--- src/rtl/programmable_clock_divider.sv ---
`timescale 1ns/1ps
// programmable_clock_divider
//
// Produces a registered, glitch-free divided clock from one source clock.
// The ratio N (output period = N source cycles) can be changed at run time
// through a valid/ready handshake. A new ratio is held in a single pending
// slot and only loaded on an output period boundary:
//   - at the end of the LOW phase while running, or
//   - on the next edge while stopped.
// Because of this, no runt high or low phase is ever emitted.
//
// A ratio below 2 stops the output low. A ratio of 1 is treated as stop, so
// the output never toggles at the source frequency.
//
// Configuration macro: CLOCK_DIVIDER_DUTY_CORRECTION_EN
//   Undefined (default):
//     For odd N the high phase is ceil(N/2) cycles and the low phase is
//     floor(N/2) cycles.
//   Defined:
//     For odd N the registered high phase is shortened to floor(N/2)
//     cycles. A falling-edge flop then stretches it by half a source
//     cycle, which gives an exact 50% duty cycle.
//
// Parameters:
//   DIVIDER_WIDTH  width of the ratio field (ratios 0 .. 2^DIVIDER_WIDTH-1)
//   RESET_DIVIDER  ratio loaded at reset (<2: output stopped after reset)
//
// Ports:
//   clock          source clock
//   resetn         asynchronous active-low reset
//   divider        requested ratio N
//   divider_valid  request to update the ratio
//   divider_ready  high when a request can be accepted (no ratio pending)
//   clock_out      divided clock, driven from flops only
//   active         high when the divider is not stopped
module programmable_clock_divider #(
  parameter int DIVIDER_WIDTH = 8,
  parameter int RESET_DIVIDER = 2
) (
  input  logic                     clock,
  input  logic                     resetn,
  input  logic [DIVIDER_WIDTH-1:0] divider,
  input  logic                     divider_valid,
  output logic                     divider_ready,
  output logic                     clock_out,
  output logic                     active
);

  localparam logic [1:0] ST_STOPPED = 2'd0;
  localparam logic [1:0] ST_HIGH    = 2'd1;
  localparam logic [1:0] ST_LOW     = 2'd2;

  localparam logic [DIVIDER_WIDTH-1:0] ONE         = DIVIDER_WIDTH'(1);
  localparam logic [DIVIDER_WIDTH-1:0] TWO         = DIVIDER_WIDTH'(2);
  localparam logic [DIVIDER_WIDTH-1:0] RESET_RATIO = DIVIDER_WIDTH'(RESET_DIVIDER);

  // A running reset ratio starts in LOW with the counter already expired,
  // so the first edge after release is a period boundary and raises the
  // output.
  localparam logic [1:0] RESET_STATE = (RESET_DIVIDER >= 2) ? ST_LOW : ST_STOPPED;

  logic [DIVIDER_WIDTH-1:0] cur_q, cur_d;
  logic [DIVIDER_WIDTH-1:0] pend_q, pend_d;
  logic                     pend_vld_q, pend_vld_d;
  logic [DIVIDER_WIDTH-1:0] cnt_q, cnt_d;
  logic [1:0]               state_q, state_d;
  logic                     clk_q, clk_d;

  logic                     boundary;
  logic [DIVIDER_WIDTH-1:0] next_ratio;

  // Registered high-phase length minus one, for ratio n >= 2.
  // half_lo + n[0] never overflows: for n = 2^W-1 it equals 2^(W-1).
  function automatic logic [DIVIDER_WIDTH-1:0] high_len_m1(
    input logic [DIVIDER_WIDTH-1:0] n
  );
    logic [DIVIDER_WIDTH-1:0] half_lo;
    logic [DIVIDER_WIDTH-1:0] half_hi;
    half_lo = n >> 1;
    half_hi = half_lo + {{(DIVIDER_WIDTH-1){1'b0}}, n[0]};
`ifdef CLOCK_DIVIDER_DUTY_CORRECTION_EN
    // For odd n, the negedge flop supplies the missing half cycle.
    return n[0] ? (half_lo - ONE) : (half_hi - ONE);
`else
    return half_hi - ONE;
`endif
  endfunction

  // Low-phase length minus one, for ratio n >= 2.
  function automatic logic [DIVIDER_WIDTH-1:0] low_len_m1(
    input logic [DIVIDER_WIDTH-1:0] n
  );
    logic [DIVIDER_WIDTH-1:0] half_lo;
    logic [DIVIDER_WIDTH-1:0] half_hi;
    half_lo = n >> 1;
    half_hi = half_lo + {{(DIVIDER_WIDTH-1){1'b0}}, n[0]};
`ifdef CLOCK_DIVIDER_DUTY_CORRECTION_EN
    return n[0] ? (half_hi - ONE) : (half_lo - ONE);
`else
    return half_lo - ONE;
`endif
  endfunction

  // A period boundary is either the last LOW cycle, or any cycle spent
  // stopped while a ratio is waiting.
  assign boundary   = ((state_q == ST_LOW) && (cnt_q == '0)) ||
                      ((state_q == ST_STOPPED) && pend_vld_q);
  assign next_ratio = pend_vld_q ? pend_q : cur_q;

  always_comb begin
    cur_d      = cur_q;
    pend_d     = pend_q;
    pend_vld_d = pend_vld_q;
    cnt_d      = cnt_q;
    state_d    = state_q;

    // Accept a request only when the slot is empty. A new request and the
    // clearing of the slot below can never happen in the same cycle.
    if (divider_valid && !pend_vld_q) begin
      pend_d     = divider;
      pend_vld_d = 1'b1;
    end

    if (boundary) begin
      if (pend_vld_q) begin
        cur_d      = pend_q;
        pend_vld_d = 1'b0;
      end
      if (next_ratio >= TWO) begin
        state_d = ST_HIGH;
        cnt_d   = high_len_m1(next_ratio);
      end else begin
        state_d = ST_STOPPED;
        cnt_d   = '0;
      end
    end else begin
      case (state_q)
        ST_HIGH: begin
          if (cnt_q == '0) begin
            state_d = ST_LOW;
            cnt_d   = low_len_m1(cur_q);
          end else begin
            cnt_d = cnt_q - ONE;
          end
        end
        ST_LOW: begin
          cnt_d = cnt_q - ONE;
        end
        ST_STOPPED: begin
          cnt_d = '0;
        end
        default: begin
          state_d = ST_STOPPED;
          cnt_d   = '0;
        end
      endcase
    end

    // The output flop follows the next state, so each output edge is
    // registered on the same edge as the decision that causes it.
    clk_d = (state_d == ST_HIGH);
  end

  always_ff @(posedge clock or negedge resetn) begin
    if (!resetn) begin
      cur_q      <= RESET_RATIO;
      pend_q     <= '0;
      pend_vld_q <= 1'b0;
      cnt_q      <= '0;
      state_q    <= RESET_STATE;
      clk_q      <= 1'b0;
    end else begin
      cur_q      <= cur_d;
      pend_q     <= pend_d;
      pend_vld_q <= pend_vld_d;
      cnt_q      <= cnt_d;
      state_q    <= state_d;
      clk_q      <= clk_d;
    end
  end

  assign divider_ready = !pend_vld_q;
  assign active        = (state_q != ST_STOPPED);

`ifdef CLOCK_DIVIDER_DUTY_CORRECTION_EN
  logic ext_q;

  // The negedge copy rises half a cycle after clk_q and falls half a cycle
  // after clk_q. Its high interval always overlaps the high interval of
  // clk_q, so the OR below has no glitch. The copy is enabled only for odd
  // ratios. Ratio loads happen while clk_q rises, and the first negedge
  // after a load already sees the new ratio.
  always_ff @(negedge clock or negedge resetn) begin
    if (!resetn) begin
      ext_q <= 1'b0;
    end else begin
      ext_q <= clk_q & cur_q[0];
    end
  end

  assign clock_out = clk_q | ext_q;
`else
  assign clock_out = clk_q;
`endif

endmodule
--- config.mk ---
export PLATFORM = asap7
export DESIGN_NAME = programmable_clock_divider
export DESIGN_NICKNAME = d
export VERILOG_FILES = /design/src/rtl/programmable_clock_divider.sv
export SDC_FILE = /design/constraint.sdc
export NUM_CORES = 1
export LEC_CHECK = 0
export ABC_AREA = 1
export BUFFER_PORTS_ARGS = -buffer_cell BUFx2_ASAP7_75t_R
export CAP_MARGIN = 20
export CORE_MARGIN = 2
export CORE_UTILIZATION = 40
export CORNER = BC
export CTS_CLUSTER_DIAMETER = 25
export DETAILED_ROUTE_END_ITERATION = 7
export SETUP_SLACK_MARGIN = 2.0
export SKIP_LAST_GASP = 1
export SLEW_MARGIN = 20
export SYNTH_ARGS = -nofsm -noshare
export SYNTH_HDL_FRONTEND = slang
export SYNTH_SLANG_ARGS = --single-unit
--- constraint.sdc ---
# times in ps, capacitances in fF
create_clock -name clock -period 540 [get_ports clock]
set_input_delay 108 -clock clock [delete_from_list [all_inputs] [get_ports clock]]
set_output_delay 108 -clock clock [all_outputs]
set_load 1 [all_outputs]
==> out/metrics.sh, run 1 <==
MAXSLEWVIOLCOUNT=0
SYNTH_COMPOUND_AREA_FRAC=0.202
DRT_WL_TOTAL_UM=443
GRT_SETUP_UNREPAIRED='false'
MIN_PERIOD_OVER_PERIOD=0.562
YS.WARNINGS.COUNT=1
TIMING.MAX_SLEW.REL_SLACK=0.452
SYN-INSTANCE-COUNT=225
NUMBER_OF_CORE_ROWS=30
PLACEDCELLCOUNT=318
TOTAL_POWER_PER_UNIT_CELL_AREA_nW_PER_UM2=19400
TOP_LEVEL_PORTS=14
GRT_FIRST_PASS_WIRELENGTH_UM=777
DRC=0
CLK_PIN_SLEW_WORST_PATHS_PS=37
FIRST_GLOBAL_VIAS=1686
DIE_WIDTH_UM=12.5
CRIT_REQUIRED_PS=432
CTS-ROOT-BUF='BUFx2'
FINAL_LAYOUT_SIZE_SUFFIX_GT1_FRAC=0.179
DIE_HEIGHT_UM=12.5
DRTANTENNAVIOLNETS=0
GP_ROUTABILITY_CONGESTION=0.525
FINAL.SETUP_SKEW_PS=4.17
CORE_AREA_UM2=68.2
CRIT_CHAIN='BUFx2'
CRITICAL_PATH.SLOWEST_CELL='DFFASRHQNx1'
CRITPATHCAPTURETYPE='output port'
SYN2LAYOUT_AREA_GROWTH_PCT=11.6
SYNTH-XOR-AREA-SHARE=0.0552
CRITPATHLAUNCHTYPE='register'
START_UTIL=0.426
FIRSTDRTPASSITERS=2
LARGEST_FAMILY_OF_LOGIC_CELLS_BY_SYNTHESIZED_AREA='simple AND/OR/NAND/NOR gates'
GRT_USAGE=0.0378
NUMPORTBUFFERS=13
DR_TOTAL_VIAS=1768
RUN_STATUS='completed'
VDD_DROP_MAX_mV=3.52
TIMING_WORST_SLEW_PIN_VALUE_PS=175
DP_WORST_SLACK_PS=255
FINAL.SETUP.WORST_SLACK_PS=237
TRITONCTS='built'
SYNTH.LIB_CELLS_USED.DISTINCT=22
MOSTFREQUENTLAYOUTCELLS='39 x NOR2x1, 38 x NAND2x1, 27 x DFFASRHQNx1, 27 x TIEHIx1, 26 x OAI21x1'
TIMING.HOLD.WORST.CLASS='register to register'
SETUP_VIOL=0
HOLD_VIOLATIONS=0
POST-CTS-SETUP-BUFFERS=0
CRITPATHARRIVALTIME_PS=195
POWER.STATIC_LEAKAGE_nW=15.8
NUMBER_OF_GATES_RESIZED_AFTER_CTS=0
DRT-WIRELENGTH-PER-CELL_UM=1.38
SYNTH_SIMPLE_GATE_AREA_FRAC=0.313
DRV.MAX_CAP_VIOLATION_COUNT=0
FINAL.SETUP.TNS_PS=0
CRIT_PATH_MAX_FANOUT=24
TIMING.HOLD.WS_PS=54.0
CP.BUFFERS_INVERTERS=1
CRIT_PATH_MAX_INCR_DELAY_PS=115
POST_SYNTH_FA_HA_MAJ_AREA_FRACTION=0
CLKLATENCYLATEPIN_PS=40
CTS.HTREE.LEVELS=1
DETAILEDROUTE.FIRSTITERATIONVIOLATIONS=46
GLOBALROUTE.TOTALOVERFLOW=0
HOLDBUFCOUNTCTS=0
PLACE.DETAILED.HPWL_UM=367
SYNTH-SEQ-CELLS=27
REPORT.POWER.TOTAL_mW=0.629
COMBINED_AREA_OF_ALL_SYNTHESIZED_CELLS_UM2=29.1
CRITICALPATHCATEGORY='register to output port'
INSERTEDDIODECOUNT=0
LAYOUT.CELLS.NON_FILLER=322
GRT_MAX_DEGREE=28
PERIOD_NEEDED_PS=303
SYN-MEAN-INSTANCE-AREA_UM2=0.129
FINAL_NET_COUNT=274
TIMING.CRITICAL_PATH.MAX_DELAY_FAMILY='flip-flops'
MAX_CLOCK_FREQ_GHz=3.30
CTS.SINKS=27
ROUTE.DETAILED.VIAS_PER_INST=5.49
DIEAREA_UM2=157
MOSTFREQUENTLAYOUTCELL='NOR2x1'
CTS-ROOT-TO-SINK-BUFFERS=2
CTS-BUFFERS-INSERTED=3
SYNTH_SEQUENTIAL_AREA_RATIO=0.352
==> layer usage <==
layer,track usage,routed length [um],up-vias
M2,0.0911,201,971
M4,0.0148,28,6
M5,0.00716,7,0
M6,0,0,0
M7,0,0,-
M3,0.0710,205,47
M1,-,-,744
==> cell families after synthesis <==
kind of cell | Yosys count
AO/OA/AOI/OAI | 55
XOR/XNOR | 10
buffers and inverters | 36
flip-flops | 27
other | 1
AND/OR/NAND/NOR | 96
==> area by class of cell <==
type                       count  area [um^2]
fill                         384         35.8
multi-input combinational    161         16.6
sequential                    27         10.2
tap                           60         1.75
inverter                      30         1.44
tie                           27         1.18
timing repair buffer          13        0.948
clock buffer                   3        0.219
clock inverter                 1       0.0875
==> state kept, by name (all words and copies together) (netlist names) <==
register	count
clock_out	1
cur_q	8
pend_q	8
state_q	1
pend_vld_q	1
cnt_q	8
==> cells in the mapped netlist <==
| cell type | count | area [um^2] |
|---|---|---|
| INVx2 | 1 | 0.0583 |
| BUFx2 | 3 | 0.219 |
| NAND2x2 | 5 | 0.729 |
| AND3x1 | 1 | 0.0875 |
| XOR2x2 | 10 | 1.60 |
| OAI21x1 | 26 | 3.03 |
| INVx3 | 4 | 0.292 |
| DFFASRHQNx1 | 27 | 10.2 |
| BUFx12f | 1 | 0.262 |
| OA21x2 | 1 | 0.102 |
| AND2x2 | 4 | 0.350 |
| NOR2x2 | 2 | 0.292 |
| NAND3x1 | 2 | 0.321 |
| NOR2x1 | 39 | 3.41 |
| BUFx6f | 2 | 0.292 |
| AO21x1 | 18 | 1.57 |
| NOR3x1 | 2 | 0.321 |
| INVx1 | 25 | 1.09 |
| NAND2x1 | 38 | 3.32 |
| OR2x2 | 3 | 0.262 |
| TIEHIx1 | 1 | 0.0437 |
| AOI21x1 | 10 | 1.17 |
==> worst paths after layout <==
| check | slack, ps | end | cells after the start | start |
|---|---|---|---|---|
| worst min register to register | 54 | pend_q[2] | 2 | pend_q[2] |
| max in group asynchronous | 422 | state_q[1] | 1 | resetn |
| worst min-delay path | 54 | pend_q[2] | 2 | pend_q[2] |
| worst max register to register | 245 | cnt_q[5] | 5 | pend_vld_q |
| min in group asynchronous | 75 | pend_q[1] | 1 | resetn |
| worst max-delay path | 237 | divider_ready | 1 | pend_vld_q |
==> metrics by stage <==
step / cell area (um^2) / util
final: 32.4 / 0.475
after global routing: 32.4 / 0.475
after CTS: 32.4 / 0.475
after detailed placement: 32.1 / 0.471
after global placement: 32.1 / 0.471
after floorplan: 30.2 / -
==> report_power, final <==
part / switching (mW) / internal [mW]
Sequential: 0.0480 / 0.119
Combinational: 0.250 / 0.178
Clock: 0.0250 / 0.00906
(Power assumes the default switching activity.)
==> run 2: changes to the inputs <==
==> constraint.sdc (replaced) <==
# times in ps, capacitances in fF
create_clock -name clock -period 260 [get_ports clock]
set_input_delay 52 -clock clock [delete_from_list [all_inputs] [get_ports clock]]
set_output_delay 52 -clock clock [all_outputs]
set_load 1 [all_outputs]
==> out/metrics.sh, run 2 (synthesized netlist as in run 1, its figures left out) <==
CORE_AREA_UM2=68.2  # unchanged
DRV.MAX_CAP_VIOLATION_COUNT=0  # unchanged
HOLDBUFCOUNTCTS=0  # unchanged
MAX_CLOCK_FREQ_GHz=4.38
M4ROUTEDLENGTH_UM=33  # +18%
SETUP_VIOL=0  # unchanged
LAYOUT.CELLS.NON_FILLER=324  # +0.62%
GRT_USAGE=0.0383  # +0.000536
POWER.STATIC_LEAKAGE_nW=16.1  # +1.9%
FINAL.SETUP.TNS_PS=0  # unchanged
SYN2LAYOUT_AREA_GROWTH_PCT=12.7
START_UTIL=0.426  # unchanged
DIE_HEIGHT_UM=12.5  # unchanged
MOSTFREQUENTLAYOUTCELL='NOR2x1'
MIN_PERIOD_OVER_PERIOD=0.878
PLACE.DETAILED.HPWL_UM=364  # -0.84%
MAXSLEWVIOLCOUNT=0  # unchanged
CRITPATHARRIVALTIME_PS=254  # +58 ps
TIMING.HOLD.WORST.CLASS='primary input to async pin'
CTS-ROOT-BUF='BUFx2'
DRC=0  # unchanged
CTS.SINKS=27  # unchanged
CRIT_REQUIRED_PS=285  # -147 ps
FIRST_GLOBAL_VIAS=1681  # -0.30%
GRT_FIRST_PASS_WIRELENGTH_UM=786  # +1.2%
DETAILEDROUTE.FIRSTITERATIONVIOLATIONS=14  # -70%
FINISH.UTILIZATION=0.480  # +0.00470
FINAL_LAYOUT_SIZE_SUFFIX_GT1_FRAC=0.186  # +0.00622
DRTANTENNAVIOLNETS=0  # unchanged
PERIOD_NEEDED_PS=228
DIE_WIDTH_UM=12.5  # unchanged
GRT_SETUP_UNREPAIRED='false'
FILLERS=395  # +2.9%
CRITPATHLAUNCHTYPE='register'
ROUTE.DETAILED.VIAS_PER_INST=5.44  # -1.0%
DETAILROUTE.WIRELENGTH.M3_UM=210  # +2.4%
LARGEST_REGS='cnt_q: 8 flops, cur_q: 8 flops, pend_q: 8 flops'
CTS-BUFFERS-INSERTED=3  # unchanged
FINAL_NET_COUNT=276  # +0.73%
TOP_LEVEL_PORTS=14  # unchanged
DRT-WIRELENGTH-PER-CELL_UM=1.36  # -1.1%
POST-CTS-SETUP-BUFFERS=0  # unchanged
MOSTFREQUENTLAYOUTCELLS='39 x NOR2x1, 38 x NAND2x1, 27 x DFFASRHQNx1, 27 x TIEHIx1, 26 x OAI21x1'
CTS-ROOT-TO-SINK-BUFFERS=2  # unchanged
TOTAL_POWER_PER_UNIT_CELL_AREA_nW_PER_UM2=40400  # +110%
CTS.HTREE.LEVELS=1  # unchanged
DIEAREA_UM2=157  # unchanged
HOLD_VIOLATIONS=0  # unchanged
CRITPATHCAPTURETYPE='register'
SETUP.REG_TO_REG.WORST_SLACK_PS=32  # -213 ps
MULTI_INPUT_AREA_UM2=16.6  # unchanged
REPORT.POWER.TOTAL_mW=1.32  # +110%
FIRSTDRTPASSITERS=2  # unchanged
TRITONCTS='built'
CLKLATENCYLATEPIN_PS=39  # about the same
CLK_PIN_SLEW_WORST_PATHS_PS=33  # -5 ps
NUMPORTBUFFERS=13  # unchanged
NUMBER_OF_CORE_ROWS=30  # unchanged
REGISTER_AREA_UM2=10.2  # unchanged
PLACEDCELLCOUNT=320  # +0.63%
INSERTEDDIODECOUNT=0  # unchanged
GP_ROUTABILITY_CONGESTION=0.544  # +3.5%
GRT_MAX_DEGREE=28  # unchanged
DRT_WL_TOTAL_UM=441  # -0.45%
FINAL.SETUP_SKEW_PS=4.38  # +0.212 ps
WORST_R2R_ENDPOINT='cnt_q[5]'
TIMING.MAX_SLEW.REL_SLACK=0.718  # +0.266
NUMBER_OF_GATES_RESIZED_AFTER_CTS=0  # unchanged
TIMING_WORST_SLEW_PIN_VALUE_PS=90.4  # -85.0 ps
TIMING.HOLD.WS_PS=20.1  # -33.9 ps
ROUTE.LAYER.M2.WL_UM=188  # -6.5%
TIMING.RR.START='pend_vld_q'
CRIT_PATH_MAX_FANOUT=22  # -8.3%
GLOBALROUTE.TOTALOVERFLOW=0  # unchanged
NUMBER_OF_CELLS_ON_THE_WORST_REG_TO_REG_PATH=9  # +4
DR_TOTAL_VIAS=1761  # -0.40%
VDD_DROP_MAX_mV=6.52  # +85%
RUN_STATUS='completed'
CRITICALPATHCATEGORY='register to register'
==> run 2: cell types whose count changed in the layout (fill, tap and decap cells not counted) <==
cell,before,now
BUFx3,0,2
BUFx12,0,1
INVx4,1,0
==> run 2: report_power, final <==
part	switching, mW	total, mW	internal (mW)	leakage [nW]
sequential	0.0727	0.321	0.248	3.03
clock	0.0479	0.0901	0.0421	0.359
combinational	0.546	0.912	0.366	12.7
==> run 2: how the worst max path moves through the flow <==
stage	from	end	slack, ps	cells past startpoint
finish	pend_vld_q	cnt_q[5]	32	9
global route	pend_vld_q	cnt_q[6]	22	10
floorplan	pend_vld_q	cnt_q[5]	64	10
CTS	pend_vld_q	cnt_q[5]	31	9
detailed placement	pend_vld_q	cnt_q[5]	37	9
global placement	pend_vld_q	cnt_q[5]	41	9
==> run 2: through the flow <==
step	setup WS [ps]	cell area, um^2
after CTS	31.4	32.8
after detailed placement	36.7	32.3
final	31.6	32.8
after floorplan	64.2	30.2
after global routing	22.5	32.8
after global placement	40.5	32.3
==> run 2: cell type report <==
type,instances,share of cell area
multi-input cells,161,0.506
flip-flops and latches,27,0.312
well taps,60,0.0534
inverters,30,0.0441
tie cells,27,0.0360
repair buffers,15,0.0343
clock buffers,4,0.0138
==> run 2: metal layers <==
metal / track usage / share of wire / vias to the layer above
M5: 0.00876 / 0.018 / 0
M2: 0.0890 / 0.43 / 951
M4: 0.0161 / 0.075 / 11
M1: - / - / 748
M3: 0.0730 / 0.48 / 51
M6: 0 / 0 / 0
M7: 0 / 0 / -
==> run 2: critical path: stages (launching register included) <==
cell	delay [ps]
DFFASRHQNx1	54
BUFx3	38
NAND2x1	11
NAND2x1	20
NOR2x1	18
NAND2x1	14
OAI21x1	21
INVx3	15
OAI21x1	13
NAND2x2	8
==> run 3: changes to the inputs <==
==> constraint.sdc (replaced) <==
# times in ps, capacitances in fF
create_clock -name clock -period 275 [get_ports clock]
set_input_delay 27.5 -clock clock [delete_from_list [all_inputs] [get_ports clock]]
set_output_delay 27.5 -clock clock [all_outputs]
set_load 1 [all_outputs]
==> out/metrics.sh, run 3 (synthesized netlist as in run 1, its figures left out) <==
RUN_STATUS='completed'
CTS-BUFFERS-INSERTED=3  # unchanged
CRIT_PATH_MAX_FANOUT=22  # unchanged
TIMING.HOLD.WORST.CLASS='primary input to async pin'
POWER.STATIC_LEAKAGE_nW=16.3  # +1.3%
DRV.MAX_CAP_VIOLATION_COUNT=0  # unchanged
FIRSTDRTPASSITERS=4  # +2
FINAL_LAYOUT_SIZE_SUFFIX_GT1_FRAC=0.212  # +0.0268
CRIT_REQUIRED_PS=300  # +15 ps
NUMBER_OF_GATES_RESIZED_AFTER_CTS=0  # unchanged
GRT_SETUP_UNREPAIRED='false'
DIE_HEIGHT_UM=12.5  # unchanged
GLOBALROUTE.TOTALOVERFLOW=0  # unchanged
CRITPATHARRIVALTIME_PS=253  # about the same
TOTAL_POWER_PER_UNIT_CELL_AREA_nW_PER_UM2=37000  # -8.5%
SETUP_VIOL=0  # unchanged
GRT_USAGE=0.0381  # -0.000269
PLACE.DETAILED.HPWL_UM=367  # +0.85%
CRITPATHLAUNCHTYPE='register'
START_UTIL=0.426  # unchanged
POST-CTS-SETUP-BUFFERS=0  # unchanged
TRITONCTS='built'
CRITICALPATHCATEGORY='register to register'
LARGEST_REGS='cnt_q: 8 flops, cur_q: 8 flops, pend_q: 8 flops'
DR_TOTAL_VIAS=1766  # +0.28%
GP_ROUTABILITY_CONGESTION=0.525  # -3.5%
DRT_WL_TOTAL_UM=442  # +0.23%
ROUTE.DETAILED.VIAS_PER_INST=5.30  # -2.4%
DETAILEDROUTE.FIRSTITERATIONVIOLATIONS=19  # +5
DIE_WIDTH_UM=12.5  # unchanged
CTS-ROOT-BUF='BUFx2'
FINAL.SETUP.TNS_PS=0  # unchanged
NUMPORTBUFFERS=13  # unchanged
MOSTFREQUENTLAYOUTCELLS='39 x NOR2x1, 38 x NAND2x1, 27 x DFFASRHQNx1, 27 x TIEHIx1'
CORE_AREA_UM2=68.2  # unchanged
MAXSLEWVIOLCOUNT=0  # unchanged
PLACEDCELLCOUNT=320  # unchanged
PERIOD_NEEDED_PS=228  # -0.762 ps
TOP_LEVEL_PORTS=14  # unchanged
CLK_PIN_SLEW_WORST_PATHS_PS=32  # about the same
MAX_CLOCK_FREQ_GHz=4.39  # +0.33%
TIMING.MAX_SLEW.REL_SLACK=0.726  # +0.00834
CRITPATHCAPTURETYPE='register'
CTS.SINKS=27  # unchanged
DRTANTENNAVIOLNETS=0  # unchanged
CTS-ROOT-TO-SINK-BUFFERS=2  # unchanged
FINAL_NET_COUNT=285  # +3.3%
FIRST_GLOBAL_VIAS=1707  # +1.5%
DPL_CELL_AREA_UM2=32.3  # unchanged
FINAL.SETUP.WORST_SLACK_PS=47.4  # +15.8 ps
MIN_PERIOD_OVER_PERIOD=0.828  # -0.0507
GRT_FIRST_PASS_WIRELENGTH_UM=780  # -0.76%
INSERTEDDIODECOUNT=0  # unchanged
GRT_MAX_DEGREE=28  # unchanged
NUMBER_OF_CORE_ROWS=30  # unchanged
FINISH.UTILIZATION=0.487  # +0.00727
DRC=0  # unchanged
HOLD_VIOLATIONS=0  # unchanged
DP_WORST_SLACK_PS=51.7  # +15.0 ps
TIMING_WORST_SLEW_PIN_VALUE_PS=87.7  # -2.67 ps
FINAL.SETUP_SKEW_PS=3.19  # -1.19 ps
FINAL_DESIGN_AREA_NO_FILL_UM2=33.3  # +1.5%
LAYOUT.CELLS.NON_FILLER=333  # +2.8%
CLKLATENCYLATEPIN_PS=38  # about the same
MOSTFREQUENTLAYOUTCELL='NOR2x1'
CTS.HTREE.LEVELS=1  # unchanged
VDD_DROP_MAX_mV=6.49  # -0.39%
SYN2LAYOUT_AREA_GROWTH_PCT=14.4
DRT-WIRELENGTH-PER-CELL_UM=1.33  # -2.5%
DIEAREA_UM2=157  # unchanged
## run 3: layer usage
metal  track usage  routed length [um]  vias up
M7               0                   0        -
M2          0.0867                 194      955
M1               -                   -      766
M3          0.0754                 211       36
M6               0                   0        0
M5          0.0103                  12        0
M4          0.0124                  22        9
## run 3: cell type report
| cell class | instances | area [um^2] |
|---|---|---|
| Multi-Input combinational cell | 161 | 16.6 |
| Tap cell | 60 | 1.75 |
| Timing Repair Buffer | 24 | 1.78 |
| Inverter | 30 | 1.44 |
| Tie cell | 27 | 1.18 |
| Clock buffer | 4 | 0.292 |
| Sequential cell | 27 | 10.2 |
| Fill cell | 390 | 35.0 |
## run 3: what timing repair did
item	CTS	global route
hold buffers	9	0
hold endpoints to repair	26	0
setup endpoints to repair	0	0
## run 3: critical path, stage by stage (launching register included)
cell and delay, ps:
DFFASRHQNx1 56, BUFx3 37, NAND2x1 18, OAI21x1 17, INVx1 15, NOR2x1 13
INVx1 15, NOR3x1 15, INVx1 10, NAND2x1 8, NAND2x1 9
## run 3: per-stage QoR
| stage | power [mW] | hold WS (ps) |
|---|---|---|
| after floorplan | 1.12 | 1.71 |
| after global placement | 1.18 | 42.3 |
| after detailed placement | 1.18 | 42.5 |
| after CTS | 1.24 | 8.79 |
| after global routing | 1.29 | 7.57 |
| final | 1.23 | 8.96 |
## run 3: final timing paths
path                            cells past startpoint  slack [ps]       start         end
worst max-delay path                               10          47  pend_vld_q    cnt_q[6]
worst max register to register                     10          47  pend_vld_q    cnt_q[6]
min in group clock                                  3          10  divider[5]   pend_q[5]
worst min-delay path                                2           9      resetn   pend_q[0]
max in group asynchronous                           2         222      resetn  state_q[1]
worst min register to register                      2          54   pend_q[6]   pend_q[6]
## run 3: power by group
part | internal, mW | leakage [nW] | total, mW | switching (mW)
Combinational | 0.348 | 13.1 | 0.862 | 0.514
Sequential | 0.234 | 3.03 | 0.304 | 0.0695
Clock | 0.0196 | 0.174 | 0.0634 | 0.0438
Total | 0.602 | 16.3 | 1.23 | 0.627
